$ cat src/rtl/reg_bank_param.sv
// Parametrised GPR bank with combinational read ports, optional write bypass,
// a dedicated link register (ra) and a dump sequencer that streams every register.
module reg_bank_param #(
  parameter int unsigned DATA_W   = 8,
  parameter int unsigned ADDR_W   = 3,
  parameter int unsigned NUM_REGS = 5,
  parameter bit          BYPASS   = 1'b1
) (
  input  logic              clock,
  input  logic              reset,
  input  logic [ADDR_W-1:0] rd_addr1,
  input  logic [ADDR_W-1:0] rd_addr2,
  output logic [DATA_W-1:0] rd_data1,
  output logic [DATA_W-1:0] rd_data2,
  input  logic              wr_en,
  input  logic [ADDR_W-1:0] wr_addr,
  input  logic [DATA_W-1:0] wr_data,
  input  logic              link_en,
  input  logic [DATA_W-1:0] link_data,
  output logic [DATA_W-1:0] ra_out,
  input  logic              dump_start,
  output logic              dump_busy,
  output logic              dump_valid,
  output logic [ADDR_W-1:0] dump_idx,
  output logic [DATA_W-1:0] dump_data
);

  localparam logic [ADDR_W-1:0] LinkAddr = {ADDR_W{1'b1}};
  localparam logic [ADDR_W-1:0] LastReg  = ADDR_W'(NUM_REGS - 1);

  localparam logic StIdle = 1'b0;
  localparam logic StScan = 1'b1;

  logic [DATA_W-1:0] regs_q [NUM_REGS];
  logic [DATA_W-1:0] regs_d [NUM_REGS];
  logic [DATA_W-1:0] ra_q, ra_d;
  logic              state_q, state_d;
  logic [ADDR_W-1:0] idx_q, idx_d;

  function automatic logic is_mapped(input logic [ADDR_W-1:0] a);
    return (32'(a) < NUM_REGS) || (a == LinkAddr);
  endfunction

  // Storage view only; unmapped addresses read as zero.
  function automatic logic [DATA_W-1:0] stored(input logic [ADDR_W-1:0] a);
    logic [DATA_W-1:0] v;
    v = '0;
    for (int unsigned i = 0; i < NUM_REGS; i++) begin
      if (a == ADDR_W'(i)) v = regs_q[i];
    end
    if (a == LinkAddr) v = ra_q;
    return v;
  endfunction

  // Link port outranks a general write to ra, so it is checked first.
  function automatic logic [DATA_W-1:0] rd_port(input logic [ADDR_W-1:0] a);
    if (BYPASS && link_en && (a == LinkAddr)) return link_data;
    if (BYPASS && wr_en && is_mapped(wr_addr) && (wr_addr == a)) return wr_data;
    return stored(a);
  endfunction

  assign rd_data1 = rd_port(rd_addr1);
  assign rd_data2 = rd_port(rd_addr2);
  assign ra_out   = ra_q;

  always_comb begin
    regs_d = regs_q;
    ra_d   = ra_q;
    if (wr_en) begin
      for (int unsigned i = 0; i < NUM_REGS; i++) begin
        if (wr_addr == ADDR_W'(i)) regs_d[i] = wr_data;
      end
      if (wr_addr == LinkAddr) ra_d = wr_data;
    end
    if (link_en) ra_d = link_data;
  end

  // Scan walks 0..NUM_REGS-1, then jumps to the link address and stops.
  always_comb begin
    state_d = state_q;
    idx_d   = idx_q;
    if (state_q == StIdle) begin
      if (dump_start) begin
        state_d = StScan;
        idx_d   = '0;
      end
    end else begin
      if (idx_q == LinkAddr) begin
        state_d = StIdle;
        idx_d   = '0;
      end else if (idx_q == LastReg) begin
        idx_d = LinkAddr;
      end else begin
        idx_d = idx_q + 1'b1;
      end
    end
  end

  always_ff @(posedge clock) begin
    if (reset) begin
      for (int unsigned i = 0; i < NUM_REGS; i++) regs_q[i] <= '0;
      ra_q    <= '0;
      state_q <= StIdle;
      idx_q   <= '0;
    end else begin
      regs_q  <= regs_d;
      ra_q    <= ra_d;
      state_q <= state_d;
      idx_q   <= idx_d;
    end
  end

  assign dump_valid = (state_q == StScan);
  assign dump_busy  = dump_valid;
  assign dump_idx   = idx_q;
  assign dump_data  = stored(idx_q);

endmodule

$ cat config.mk
export PLATFORM = ihp-sg13g2
export DESIGN_NAME = reg_bank_param
export DESIGN_NICKNAME = d
export VERILOG_FILES = /design/src/rtl/reg_bank_param.sv
export SDC_FILE = /design/constraint.sdc
export NUM_CORES = 1
export LEC_CHECK = 0
export BUFFER_PORTS_ARGS = -buffer_cell sg13g2_buf_2
export CAP_MARGIN = 20
export CORE_UTILIZATION = 55
export CTS_CLUSTER_DIAMETER = 40
export CTS_CLUSTER_SIZE = 7
export DETAILED_ROUTE_END_ITERATION = 10
export PLACE_DENSITY = 0.78
export SLEW_MARGIN = 10
export SYNTH_ARGS = -nofsm -noshare
export SYNTH_HDL_FRONTEND = slang
export SYNTH_SLANG_ARGS = --single-unit
$ cat constraint.sdc
create_clock -name clock -period 1.95 [get_ports clock]
set_input_delay 0.39 -clock clock [delete_from_list [all_inputs] [get_ports clock]]
set_output_delay 0.39 -clock clock [all_outputs]
set_load 0.02 [all_outputs]
$ cat ihp-sg13g2_excerpts/config.mk
# Excerpt of ihp-sg13g2/config.mk
# A value set with ?= is a default, which the design's own settings replace.
export DONT_USE_CELLS += \
sg13g2_lgcp_1 \
sg13g2_sighold \
sg13g2_slgcp_1 \
sg13g2_dfrbp_2
export IO_PLACER_V ?= Metal2
export IO_PLACER_H ?= Metal3
export CORE_MARGIN ?= 17.5
export PLACE_DENSITY ?= 0.65
export MIN_ROUTING_LAYER    ?= Metal2
export MAX_ROUTING_LAYER    ?= Metal5
$ cat ihp-sg13g2_excerpts/tech.lef
# Excerpt of ihp-sg13g2/lef/sg13g2_tech.lef
LAYER Metal1
  TYPE ROUTING ;
  DIRECTION HORIZONTAL ;
  PITCH 0.42 ;
  WIDTH 0.16 ;
END Metal1
LAYER Metal2
  TYPE ROUTING ;
  DIRECTION VERTICAL ;
  PITCH 0.48 ;
  WIDTH 0.20 ;
END Metal2
LAYER Metal3
  TYPE ROUTING ;
  DIRECTION HORIZONTAL ;
  PITCH 0.42 ;
  WIDTH 0.20 ;
END Metal3
LAYER Metal4
  TYPE ROUTING ;
  DIRECTION VERTICAL ;
  PITCH 0.48 ;
  WIDTH 0.20 ;
END Metal4
LAYER Metal5
  TYPE ROUTING ;
  DIRECTION HORIZONTAL ;
  PITCH 0.42 ;
  WIDTH 0.20 ;
END Metal5
# Excerpt of ihp-sg13g2/lef/sg13g2_stdcell.lef
SITE CoreSite
  CLASS CORE ;
  SIZE 0.48 BY 3.78 ;
END CoreSite
$ cat ihp-sg13g2_excerpts/setRC.tcl
# Excerpt of ihp-sg13g2/setRC.tcl
# Resistance in kohm and capacitance in pF, per um of wire. Final timing uses extracted values instead.
set_layer_rc -layer Metal2 -resistance 2.53519E-03 -capacitance 1.69121E-04
set_layer_rc -layer Metal3 -resistance 1.54329E-03 -capacitance 1.82832E-04
set_layer_rc -layer Metal4 -resistance 6.31424E-04 -capacitance 1.66454E-04
set_layer_rc -layer Metal5 -resistance 6.84051E-04 -capacitance 8.57431E-05
set_wire_rc -signal -resistance 2.07259E-03 -capacitance 1.73072E-04
set_wire_rc -clock -resistance 2.48603E-03 -capacitance 1.44812E-04
$ cat ihp-sg13g2_excerpts/cells.lib
/* An excerpt, not the whole library; the values are those that the flow read. Cells: for some kinds
   of gate, the type with the most total area after synthesis (run 1). Some cells of the worst setup
   path after layout (run 1) are included. Some of that path's arcs have their delay table, in full.
   Where several tables fit an arc's edges, the slowest sets its delay; tables that set no delay on
   this path are left out. The other tables are samples, cut to their first index points. Everything
   else is left out. */
/* ihp-sg13g2/lib/sg13g2_stdcell_typ_1p20V_25C.lib */
library (sg13g2_stdcell_typ_1p20V_25C) {
  delay_model : table_lookup;
  capacitive_load_unit (1,pf);
  leakage_power_unit : "1pW";
  time_unit : "1ns";
  voltage_unit : "1V";
  nom_temperature : 25;
  nom_voltage : 1.2;
  operating_conditions (sg13g2_stdcell_typ_1p20V_25C) {
    process : 1;
    temperature : 25;
    voltage : 1.2;
  }
  power_lut_template (POWER_7x7ds1) {
    variable_1 : input_transition_time;
    variable_2 : total_output_net_capacitance;
  }
  lu_table_template (TIMING_DELAY_7x7ds1) {
    variable_1 : input_net_transition;
    variable_2 : total_output_net_capacitance;
  }
  power_lut_template (passive_POWER_7x1ds1) {
    variable_1 : input_transition_time;
  }
  cell (sg13g2_a21oi_1) {
    area : 9.072;
    cell_leakage_power : 114.477;
    pin (Y) {
      direction : "output";
      function : "!((A1*A2)+B1)";
    }
    pin (A1) {
      direction : "input";
      capacitance : 0.00301392;
      rise_capacitance : 0.00298592;
      fall_capacitance : 0.00304192;
    }
    pin (A2) {
      direction : "input";
      capacitance : 0.00304949;
      rise_capacitance : 0.00309582;
      fall_capacitance : 0.00300316;
    }
    pin (B1) {
      direction : "input";
      capacitance : 0.00287829;
      rise_capacitance : 0.0029488;
      fall_capacitance : 0.00280779;
    }
  }
  cell (sg13g2_a221oi_1) {
    area : 14.5152;
    pin (Y) {
      direction : "output";
      function : "!((A1*A2)+(B1*B2)+C1)";
      timing () {
        related_pin : "A2";
        timing_sense : negative_unate;
        timing_type : combinational;
        when : "(A1 * B1 * !B2 * !C1)";
        cell_rise (TIMING_DELAY_7x7ds1) {
          index_1 ("0.0186, 0.0966, 0.174, 0.3294, 0.6408, 1.263, 2.5074");
          index_2 ("0.001, 0.0234, 0.039, 0.0648, 0.108, 0.18, 0.3");
          values ( \
            "0.118621, 0.318279, 0.455509, 0.682144, 1.06126, 1.69295, 2.74547", \
            "0.148888, 0.349803, 0.48724, 0.714417, 1.09371, 1.72585, 2.77782", \
            "0.16945, 0.373222, 0.510878, 0.738071, 1.11769, 1.74922, 2.80309", \
            "0.200227, 0.415539, 0.554807, 0.782205, 1.16219, 1.79458, 2.84683", \
            "0.241427, 0.486626, 0.633852, 0.867223, 1.24912, 1.88153, 2.93511", \
            "0.2868, 0.592015, 0.759565, 1.01333, 1.41199, 2.05194, 3.10514", \
            "0.339234, 0.742133, 0.949066, 1.24206, 1.68704, 2.36914, 3.44898" \
          );
        }
      }
    }
    pin (A1) {
      direction : "input";
      capacitance : 0.00296655;
      rise_capacitance : 0.00294125;
      fall_capacitance : 0.00299185;
    }
    pin (A2) {
      direction : "input";
      capacitance : 0.00300247;
      rise_capacitance : 0.00305076;
      fall_capacitance : 0.00295419;
    }
    pin (B1) {
      direction : "input";
      capacitance : 0.00292453;
      rise_capacitance : 0.00291621;
      fall_capacitance : 0.00293285;
    }
    pin (B2) {
      direction : "input";
      capacitance : 0.00302059;
      rise_capacitance : 0.00308525;
      fall_capacitance : 0.00295594;
    }
    pin (C1) {
      direction : "input";
      capacitance : 0.0028559;
      rise_capacitance : 0.00293337;
      fall_capacitance : 0.00277843;
    }
  }
  cell (sg13g2_buf_4) {
    area : 14.5152;
    pin (X) {
      direction : "output";
      function : "A";
      timing () {
        related_pin : "A";
        timing_sense : positive_unate;
        timing_type : combinational;
        cell_rise (TIMING_DELAY_7x7ds1) {
          index_1 ("0.0186, 0.0966, 0.174, 0.3294, 0.6408, 1.263, 2.5074");
          index_2 ("0.001, 0.0936, 0.156, 0.2592, 0.432, 0.72, 1.2");
          values ( \
            "0.0708627, 0.146472, 0.190494, 0.262318, 0.382614, 0.582578, 0.915767", \
            "0.112562, 0.189354, 0.233147, 0.305124, 0.425221, 0.625319, 0.958699", \
            "0.142069, 0.221334, 0.264958, 0.336668, 0.456993, 0.657009, 0.989728", \
            "0.186016, 0.270647, 0.313167, 0.384914, 0.504516, 0.704125, 1.03711", \
            "0.250398, 0.343617, 0.387176, 0.458528, 0.576566, 0.774763, 1.10751", \
            "0.343592, 0.452729, 0.497676, 0.567669, 0.685707, 0.882699, 1.21466", \
            "0.476174, 0.609273, 0.659483, 0.731131, 0.84833, 1.04444, 1.3752" \
          );
        }
      }
    }
    pin (A) {
      direction : "input";
      capacitance : 0.00370215;
      rise_capacitance : 0.0038592;
      fall_capacitance : 0.00354511;
    }
  }
  cell (sg13g2_dfrbpq_1) {
    area : 48.9888;
    cell_leakage_power : 510.516;
    pin (Q) {
      direction : "output";
      function : "IQ";
    }
    pin (CLK) {
      direction : "input";
      capacitance : 0.00276968;
      rise_capacitance : 0.00296935;
      fall_capacitance : 0.00253673;
      internal_power () {
        rise_power (passive_POWER_7x1ds1) {
          index_1 ("0.0186, 0.0966");
          values ( \
            "0.0110468, 0.0106605" \
          );
        }
      }
    }
    pin (D) {
      direction : "input";
      capacitance : 0.00141962;
      rise_capacitance : 0.00140953;
      fall_capacitance : 0.00142972;
    }
    pin (RESET_B) {
      direction : "input";
      capacitance : 0.00508666;
      rise_capacitance : 0.00509659;
      fall_capacitance : 0.00507838;
    }
    ff (IQ,IQN) {
      clear : "RESET_B'";
      clocked_on : "CLK";
      next_state : "D";
    }
  }
  cell (sg13g2_mux2_1) {
    area : 18.144;
    cell_leakage_power : 246.339;
    pin (X) {
      direction : "output";
      function : "(!S*A0)+(S*A1)";
      internal_power () {
        related_pin : "S";
        rise_power (POWER_7x7ds1) {
          index_1 ("0.0186, 0.0966, 0.174");
          index_2 ("0.001, 0.0234, 0.039");
          values ( \
            "0.00907677, 0.00945737, 0.00948487", \
            "0.00898543, 0.00934673, 0.00940513", \
            "0.00895423, 0.00924473, 0.00930633" \
          );
        }
      }
    }
    pin (A0) {
      direction : "input";
      capacitance : 0.00278055;
      rise_capacitance : 0.00282301;
      fall_capacitance : 0.00273808;
    }
    pin (A1) {
      direction : "input";
      capacitance : 0.00288461;
      rise_capacitance : 0.0029269;
      fall_capacitance : 0.00284232;
    }
    pin (S) {
      direction : "input";
      capacitance : 0.00505031;
      rise_capacitance : 0.00509659;
      fall_capacitance : 0.00500403;
    }
  }
  cell (sg13g2_nand2_1) {
    area : 7.2576;
    cell_leakage_power : 81.2456;
    pin (Y) {
      direction : "output";
      function : "!(A*B)";
    }
    pin (A) {
      direction : "input";
      capacitance : 0.00288593;
      rise_capacitance : 0.00292764;
      fall_capacitance : 0.00284422;
    }
    pin (B) {
      direction : "input";
      capacitance : 0.00297812;
      rise_capacitance : 0.00309603;
      fall_capacitance : 0.0028602;
    }
  }
}
The excerpt's cells in the synthesized netlist (run 1)
instances and area
  library cell      count  total area (µm²)
  dfrbpq_1          52     2547.4
  mux2_1            41     743.9
  a21oi_1           58     526.2
  nand2_1           64     464.5
  a221oi_1          19     275.8
  buf_4             9      130.6
  other types (28)  255    2671.3
  total             498    7359.7

Worst setup path after layout (run 1), arc by arc
With extracted wires. A load is pins plus wire; the timer also models wire resistance, so a delay can differ from the table's value at that load.

launch
  path type = input to output
  input arrival = 0.3900 ns

arc by arc
  library cell  timing arc  edge in and out  input wire delay (ns)  input transition (ns)  fanout  load (pF)  cell delay (ns)  arrival at the output (ns)
  buf_4         A->X        rise->rise       0.0001                 0.0002                 8       0.0363     0.0895           0.4796
  buf_1         A->X        rise->rise       0.0004                 0.0505                 1       0.0068     0.0805           0.5605
  nand4_1       A->Y        rise->fall       0.0001                 0.0377                 1       0.0051     0.0963           0.6569
  a221oi_1      A2->Y       fall->rise       0.0001                 0.0935                 1       0.0074     0.2055           0.8625
  a221oi_1      C1->Y       rise->fall       0.0001                 0.1581                 1       0.0074     0.0869           0.9495
  buf_4         A->X        fall->fall       0.0001                 0.0944                 7       0.0320     0.1201           1.0697
  buf_1         A->X        fall->fall       0.0010                 0.0398                 1       0.0064     0.0750           1.1457
  mux2_1        S->X        fall->fall       0.0001                 0.0297                 1       0.0057     0.1263           1.2720
  mux2_1        A1->X       fall->fall       0.0001                 0.0429                 1       0.0037     0.1160           1.3881
  buf_2         A->X        fall->fall       0.0000                 0.0371                 1       0.0229     0.0990           1.4872

at the end point
  arrival = 1.4875 ns
  required time = 1.5600 ns
  path slack = 0.0725 ns

==> results of run 1 <==
==> final cells by class <==
cell class | instances | area share (%)
Inverter | 13 | 0.858
Tie cell | 52 | 4.46
Clock buffer | 9 | 1.55
Sequential cell | 52 | 30.1
Multi-Input combinational cell | 378 | 48.9
Timing Repair Buffer | 138 | 13.8
Clock inverter | 4 | 0.258
==> routing by layer <==
| layer | vias up | GRT usage (%) | wire length [µm] |
|---|---|---|---|
| Metal1 | 2047 | - | - |
| Metal2 | 1919 | 26.2 | 8350 |
| Metal3 | 221 | 16.2 | 7730 |
| Metal4 | 4 | 0.265 | 1240 |
| Metal5 | - | 0 | 12 |
==> power breakdown <==
group,internal (mW),switching (mW)
Clock,0.177,0.244
Combinational,0.160,0.216
Sequential,1.47,0.0253
Total,1.81,0.485
==> stage by stage <==
stage | setup WS, ns | std cells
final | 0.0725 | 646
after global routing | 0.00280 | 646
after CTS | 0.0170 | 635
after detailed placement | -0.175 | 620
after global placement | -0.117 | 620
after floorplan | 0.193 | 549
==> registers in the layout (all words and copies together) (netlist names) <==
name,cells
regs_q,40
ra_out,8
dump_idx,3
dump_busy,1
==> logic make-up after synthesis <==
| logic type | count (synthesis) | synth area share, % |
|---|---|---|
| and+or+nand+nor | 178 | 20.4 |
| AOI/OAI and AO/OA | 144 | 20.2 |
| buffers and inverters | 67 | 9.10 |
| muxes | 54 | 15.1 |
| DFF | 52 | 34.6 |
| xor gates and xnor gates | 2 | 0.394 |
| other | 1 | 0.0986 |
==> Yosys cell counts, drive strengths merged, types with 9 or more instances <==
cell type | instances | area share (%)
a22oi | 35 | 5.2
dfrbpq | 52 | 35
nor2 | 37 | 3.7
a21oi | 58 | 7.1
a221oi | 19 | 3.7
inv | 13 | 0.99
buf | 54 | 8.1
mux2 | 48 | 12
nand3 | 9 | 1.1
nand2 | 64 | 6.3
nor2b | 33 | 4.1
and2 | 11 | 1.4
o21ai | 27 | 3.3
==> worst max-delay path, stage by stage <==
cell and delay (ns):
buf_4 0.09, buf_1 0.08, nand4_1 0.10, a221oi_1 0.21, a221oi_1 0.09, buf_4 0.12, buf_1 0.08, mux2_1 0.13
mux2_1 0.12, buf_2 0.10
==> final timing paths <==
| kind | endpoint | cells past startpoint | from |
|---|---|---|---|
| max | rd_data1[6] | 10 | wr_addr[1] |
| min | regs_q[18]$_SDFFE_PP0P_ | 2 | reset |
| max reg2reg | dump_idx[2]$_SDFFE_PP0P_ | 6 | dump_idx[0]$_SDFFE_PP0P_ |
| min reg2reg | dump_idx[0]$_SDFFE_PP0P_ | 2 | dump_idx[0]$_SDFFE_PP0P_ |
==> timing repair <==
| item | CTS | global route |
|---|---|---|
| hold buffers | 0 | 0 |
| pin swaps | 1 | 6 |
| endpoints found under the setup margin | 8 | 14 |
| setup buffers | 2 | 11 |
| gates resized for setup | 1 | 9 |
==> impl_metrics.json, run 1 <==
{
  "final_cell_mix": "75 x buf_2, 64 x nand2_1, 59 x buf_1, 58 x a21oi_1",
  "diodes": 0,
  "syn2layout_area_growth_pct": 14.9,
  "vias": 4191,
  "cts_tree": "built",
  "cts-root-buf": "buf_4",
  "clockBufferDepth": 2,
  "antenna_found_initial": 0,
  "ys_warn_count": 1,
  "drc": 0,
  "portBuffers": 66,
  "drtIter0Drc": 431,
  "routed_via_density": 6.49,
  "worstMarginPinSlew_ns": 0.449,
  "grt_pass1_vias": 3981,
  "min_period_over_period_pct": 96.3,
  "power.density_nw_per_um2": 271,
  "synth.avg_cell_area_um2": 14.8,
  "nNetsFinal": 674,
  "seqCellArea_um2": 2550,
  "synthCells": 498,
  "finalMaxSlewViolations": 0,
  "fin_crit_ns": 1.88,
  "grt_max_degree": 9,
  "hold_class": "in -> reg",
  "start_util_pct": 56.3,
  "ys_ff_latch": 52,
  "required_ns": 1.56,
  "grt_overflow": 0,
  "stdcell_area_um2": 8460,
  "fin_skew_ns": 0.00311,
  "cts_made_buffers": 9,
  "die-area_um2": 22700,
  "max_freq_ghz": 0.533,
  "pin_count": 67,
  "setup_viol_count_final": 0,
  "place_congestion": 0.495,
  "rrSetupSlack_ns": 0.82,
  "clock_latency_ns": 0.23,
  "drv_fanout": 0,
  "place_area_um2": 8170,
  "wire_per_inst_um": 26.8,
  "synth.distinct_cells": 34,
  "cp-start-kind": "input pin",
  "hold_viol": 0,
  "rsz0062_at_grt": "false",
  "multi_input_area_um2": 4140,
  "h-tree-depth": 3,
  "critPathCaptureType": "primary output",
  "clock-sinks": 52,
  "setup_tns_ns": 0,
  "dieHeight_um": 151,
  "grt_pass1_wl_um": 26900,
  "critPathMaxFanout": 8,
  "fillers": 708,
  "layout_commonest_cell": "buf_2",
  "cap_violations": 0,
  "clk_pin_slew_ns": 0.05,
  "irDropWorstVdd_v": 0.00291,
  "p_total_mw": 2.29,
  "detail-route-antenna-nets": 0,
  "dp_hpwl_um": 14000,
  "layout-drive-gt1-share_pct": 16.3,
  "synth_seq_area_share_pct": 34.6,
  "netlist_area_um2": 7360,
  "wirelength_um": 17300,
  "relSlewSlack_pct": 82.1,
  "leakage_nw": 321,
  "die_w_um": 151,
  "utilization_pct": 64.7,
  "rows": 30,
  "dr.pass1.iters": 5,
  "crit_arrival_ns": 1.49,
  "core_area_um2": 13100,
  "holdWs_ns": 0.337,
  "ys.flop_type": "dfrbpq_1",
  "taps": 0,
  "outcome": "finished, final reports clean",
  "crit_type": "in -> out",
  "grt_util_all_layers_pct": 10.4
}
Power figures use the tool's default switching activity.
==> inputs of run 2 (changes only) <==
- CORE_UTILIZATION: 55 -> 53
- clock period: 1.95 -> 1.6 ns (I/O delays scaled with it)
==> impl_metrics.json, run 2 (same netlist as run 1, synthesis figures left out) <==
{
  "grt_overflow": 0,
  "wirelength_um": 18400,
  "power.density_nw_per_um2": 320,
  "final_cell_mix": "73 x buf_2, 64 x nand2_1, 57 x a21oi_1, 52 x tiehi, 50 x dfrbpq_1",
  "leakage_nw": 326,
  "path_cells": "buf_16 > buf_16 > nand4_1 > a221oi_1 > a221oi_1 > buf_4 > buf_8 > and3_1 > o21ai_1 > buf_2",
  "stdcell_count": 652,
  "grt_pass1_vias": 4045,
  "metal2_length_um": 8910,
  "fin_skew_ns": 0.00326,
  "required_ns": 1.28,
  "dr.pass1.iters": 5,
  "layout-drive-gt1-share_pct": 20.9,
  "place_congestion": 0.519,
  "hold_viol": 0,
  "cts-root-buf": "buf_4",
  "worstMarginPinSlew_ns": 0.333,
  "critPathMaxFanout": 8,
  "diodes": 0,
  "routed_via_density": 6.53,
  "max_freq_ghz": 0.595,
  "drv_fanout": 0,
  "critPathCaptureType": "primary output",
  "dieHeight_um": 153,
  "cts_made_buffers": 9,
  "finalWorstSetupSlack_ns": -0.0809,
  "syn2layout_area_growth_pct": 21.0,
  "cp-start-kind": "input pin",
  "cap_violations": 0,
  "relSlewSlack_pct": 86.7,
  "rsz0062_at_grt": "true",
  "fin_crit_ns": 1.68,
  "h-tree-depth": 3,
  "irDropWorstVdd_v": 0.00413,
  "vias": 4256,
  "multi_input_area_um2": 4170,
  "min_period_over_period_pct": 105,
  "utilization_pct": 67.1,
  "clock-sinks": 52,
  "p_total_mw": 2.85,
  "grt_util_all_layers_pct": 10.4,
  "max_stage_delay_ns": 0.20,
  "grt_max_degree": 9,
  "seqCellArea_um2": 2550,
  "rows": 30,
  "crit_type": "in -> out",
  "antenna_found_initial": 0,
  "wire_per_inst_um": 28.3,
  "grt_pass1_wl_um": 27800,
  "wl_metal3_um": 8040,
  "fillers": 678,
  "clockBufferDepth": 2,
  "dp_hpwl_um": 14300,
  "clk_pin_slew_ns": 0.05,
  "hold_class": "in -> reg",
  "taps": 0,
  "start_util_pct": 55.4,
  "outcome": "complete, but fails checks",
  "crit_arrival_ns": 1.36,
  "place_inst": 629,
  "pin_count": 67,
  "die_w_um": 153,
  "drc": 0,
  "top_layer_used": "Metal5",
  "crit_path_top_delay_cell": "a221oi_1",
  "core_area_um2": 13300,
  "die-area_um2": 23400,
  "drtIter0Drc": 380,
  "cts_tree": "built",
  "largest_register_ffs": 40,
  "nNetsFinal": 680,
  "finalMaxSlewViolations": 0,
  "layout_commonest_cell": "buf_2",
  "portBuffers": 66,
  "setup_viol_count_final": 8,
  "clock_latency_ns": 0.24,
  "top_register": "regs_q",
  "wl_metal4_um": 1440,
  "violations": "negative setup slack",
  "detail-route-antenna-nets": 0,
  "holdWs_ns": 0.255
}
-- run 2: changes by cell type in the layout (fill, tap and decap cells not counted), moves of 2 or more --
cell	before	now
buf_2	75	73
buf_8	0	15
dfrbpq_2	0	2
nor2_2	2	6
buf_16	0	3
mux2_1	41	38
mux2_2	7	10
buf_1	59	48
inv_1	16	14
dfrbpq_1	52	50
nor2_1	35	31
-- run 2: timing repair --
item,CTS,global route
setup endpoints to repair,20,23
endpoints found under the hold margin,0,0
pin swaps,5,14
setup buffers,4,6
gates resized for setup,18,21
hold buffers,0,0
-- run 2: routing by layer --
metal | GRT usage [%] | vias to the layer above
Metal1 | - | 2059
Metal2 | 26.6 | 1946
Metal3 | 16.0 | 242
Metal4 | 0.254 | 9
Metal5 | 0 | -
-- run 2: cell type report --
class / instances / area share [%]
tie: 52 / 4.24
sequential: 52 / 28.6
clock inverter: 4 / 0.244
clock buffer: 9 / 1.47
multi-input combinational: 378 / 46.9
inverter: 13 / 0.896
timing repair buffer: 144 / 17.7
-- run 2: critical path, delay by kind of cell --
kind	cells	cell delay (ns)
AO/OA/AOI/OAI	3	0.38
buffers and inverters	5	0.44
AND/OR/NAND/NOR	2	0.20
-- run 2: path summary, 6_finish.rpt --
check | from | cells past startpoint | end | slack [ns]
setup reg to reg | dump_idx[0]$_SDFFE_PP0P_ | 5 | dump_idx[2]$_SDFFE_PP0P_ | 0.62
hold / removal | reset | 2 | regs_q[34]$_SDFFE_PP0P_ | 0.26
hold reg to reg | regs_q[3]$_SDFFE_PP0P_ | 2 | regs_q[3]$_SDFFE_PP0P_ | 0.36
setup / recovery | wr_addr[0] | 10 | rd_data1[4] | -0.08
-- run 2: where the power goes --
group          internal (mW)  switching, mW
Sequential              1.79         0.0349
Combinational          0.238          0.271
Clock                  0.215          0.298
Total                   2.25          0.604
-- run 2: through the flow --
stage               setup WS (ns)  cell area [µm²]  TNS (ns)
global placement          -0.0973             8370    -0.753
detailed placement        -0.0822             8370    -0.685
global route               -0.155             8910     -1.21
finish                    -0.0809             8910    -0.521
floorplan                 -0.0168             7740   -0.0476
CTS                       -0.0364             8710    -0.184
==> inputs of run 3 (changes only) <==
- CORE_UTILIZATION: 53 -> 40
- PLACE_DENSITY: 0.78 -> 0.62
==> impl_metrics.json, run 3 (same netlist as run 1, synthesis figures left out) <==
{
  "min_period_over_period_pct": 106,
  "cts-root-buf": "buf_4",
  "hold_viol": 0,
  "syn2layout_area_growth_pct": 20.5,
  "dieHeight_um": 171,
  "rsz0062_at_grt": "true",
  "grt_max_degree": 9,
  "required_ns": 1.28,
  "fin_skew_ns": 0.00211,
  "wire_per_inst_um": 27.9,
  "diodes": 0,
  "vias": 4078,
  "drtIter0Drc": 274,
  "setup_viol_count_final": 8,
  "start_util_pct": 41.1,
  "layout-drive-gt1-share_pct": 20.8,
  "die-area_um2": 29100,
  "grt_util_all_layers_pct": 8.44,
  "violations": "negative setup slack",
  "pwr-share-seq_pct": 63.9,
  "nNetsFinal": 683,
  "irDropWorstVdd_v": 0.00494,
  "leakage_nw": 604,
  "crit_path_top_delay_cell": "or4_1",
  "cp-start-kind": "input pin",
  "die_w_um": 171,
  "taps": 0,
  "path_common_cell": "a221oi_1",
  "power.share.switching_pct": 21.5,
  "power_frac_comb_pct": 17.6,
  "worstMarginPinSlew_ns": 0.388,
  "outcome": "complete, but fails checks",
  "multi_input_area_um2": 4190,
  "final_cell_mix": "73 x buf_2, 64 x nand2_1, 57 x a21oi_1, 54 x buf_1, 52 x tiehi",
  "fillers": 1098,
  "relSlewSlack_pct": 84.5,
  "h-tree-depth": 3,
  "layout_commonest_cell": "buf_2",
  "dr.pass1.iters": 5,
  "crit_family": "compound AO/OA/AOI/OAI gates",
  "critPathMaxFanout": 7,
  "path_cells": "buf_16 > or4_1 > a221oi_1 > a221oi_1 > buf_4 > mux2_1 > mux2_2 > buf_8",
  "path_buf_inv": 3,
  "rows": 35,
  "critPathCaptureType": "primary output",
  "core_area_um2": 17900,
  "drv_fanout": 0,
  "routed_via_density": 6.23,
  "clock-sinks": 52,
  "post-place-ws_ns": -0.143,
  "pin_count": 67,
  "place_area_um2": 8420,
  "hold_class": "in -> reg",
  "power.density_nw_per_um2": 323,
  "dp_hpwl_um": 14900,
  "finalMaxSlewViolations": 0,
  "finalWorstSetupSlack_ns": -0.0929,
  "max_freq_ghz": 0.591,
  "cts_tree": "built",
  "hold_buffers": 0,
  "drc": 0,
  "clockBufferDepth": 2,
  "stdcell_area_um2": 8870,
  "clock_latency_ns": 0.23,
  "largest_register_ffs": 40,
  "max_stage_delay_ns": 0.20,
  "top_register": "regs_q",
  "p_sw_uw": 615,
  "grt_overflow": 0,
  "p_clk_share_pct": 18.5,
  "detail-route-antenna-nets": 0,
  "antenna_found_initial": 0,
  "cts_made_buffers": 9,
  "clk_pin_slew_ns": 0.05,
  "crit_type": "in -> out",
  "grt_pass1_vias": 4023,
  "grt_pass1_wl_um": 28000,
  "cap_violations": 0,
  "p_int_mw": 2.25,
  "place_congestion": 0.486,
  "crit_arrival_ns": 1.37,
  "seqCellArea_um2": 2550,
  "wirelength_um": 18300,
  "portBuffers": 66,
  "fin_crit_ns": 1.69
}
run 3: changes by cell type in the layout (fill, tap and decap cells not counted), sizes merged:
cell	delta
buf	+3
run 3: metal layers:
layer	up-vias	part of all wire, %	routed length [µm]	track usage [%]
Metal5	-	0	0	0
Metal4	0	4.4	800	0.0625
Metal3	142	46	8400	13.6
Metal2	1864	50	9060	20.9
Metal1	2072	-	-	-
run 3: final timing paths:
kind	endpoint	from	slack (ns)	cells after the start
worst max-delay path	rd_data1[1]	rd_addr1[0]	-0.09	8
worst min-delay path	dump_idx[0]$_SDFFE_PP0P_	reset	0.25	2
worst max register to register	dump_idx[2]$_SDFFE_PP0P_	dump_idx[0]$_SDFFE_PP0P_	0.63	6
worst min register to register	regs_q[8]$_SDFFE_PP0P_	regs_q[8]$_SDFFE_PP0P_	0.35	2
run 3: what timing repair did:
item	CTS	global route
endpoints found under the hold margin	0	0
setup buffers	3	3
endpoints found under the setup margin	20	23
gates resized for setup	17	23
pin swaps	7	16
gates cloned	0	0
run 3: worst reg2reg max path, stage delays in order, from the launching register on:
cell and delay [ns]:
dfrbpq_1 0.25, inv_2 0.09, nor2_2 0.14, buf_1 0.12
and2_1 0.12, nand2b_1 0.07, a21oi_1 0.06
run 3: stage by stage:
stage,hold slack [ns],TNS [ns],utilization [%],power [mW],cells
5_1_grt,0.232,-1.03,49.5,2.96,655
6_report,0.249,-0.530,49.5,2.86,655
2_1_floorplan,0.296,-0.0476,-,2.16,549
3_3_place_gp,0.325,-0.981,47.0,2.31,636
4_1_cts,0.244,-0.434,48.9,2.86,652
3_5_place_dp,0.329,-1.38,47.0,2.32,636
run 3: final cells by class:
cell class	instances	share of cell area, %
clock buffers	9	1.47
tie cells	52	4.26
multi-input cells	378	47.2
inverters	13	0.859
flip-flops and latches	52	28.8
repair buffers	147	17.2
clock inverters	4	0.246
run 3: power by group through the flow:
| stage | clock network [mW] | registers, mW | logic [mW] |
|---|---|---|---|
| finish | 0.529 | 1.83 | 0.504 |
| global route | 0.587 | 1.83 | 0.548 |
| CTS | 0.542 | 1.83 | 0.490 |
| detailed placement | 0 | 1.85 | 0.464 |
| global placement | 0 | 1.85 | 0.456 |
| floorplan | 0 | 1.85 | 0.313 |
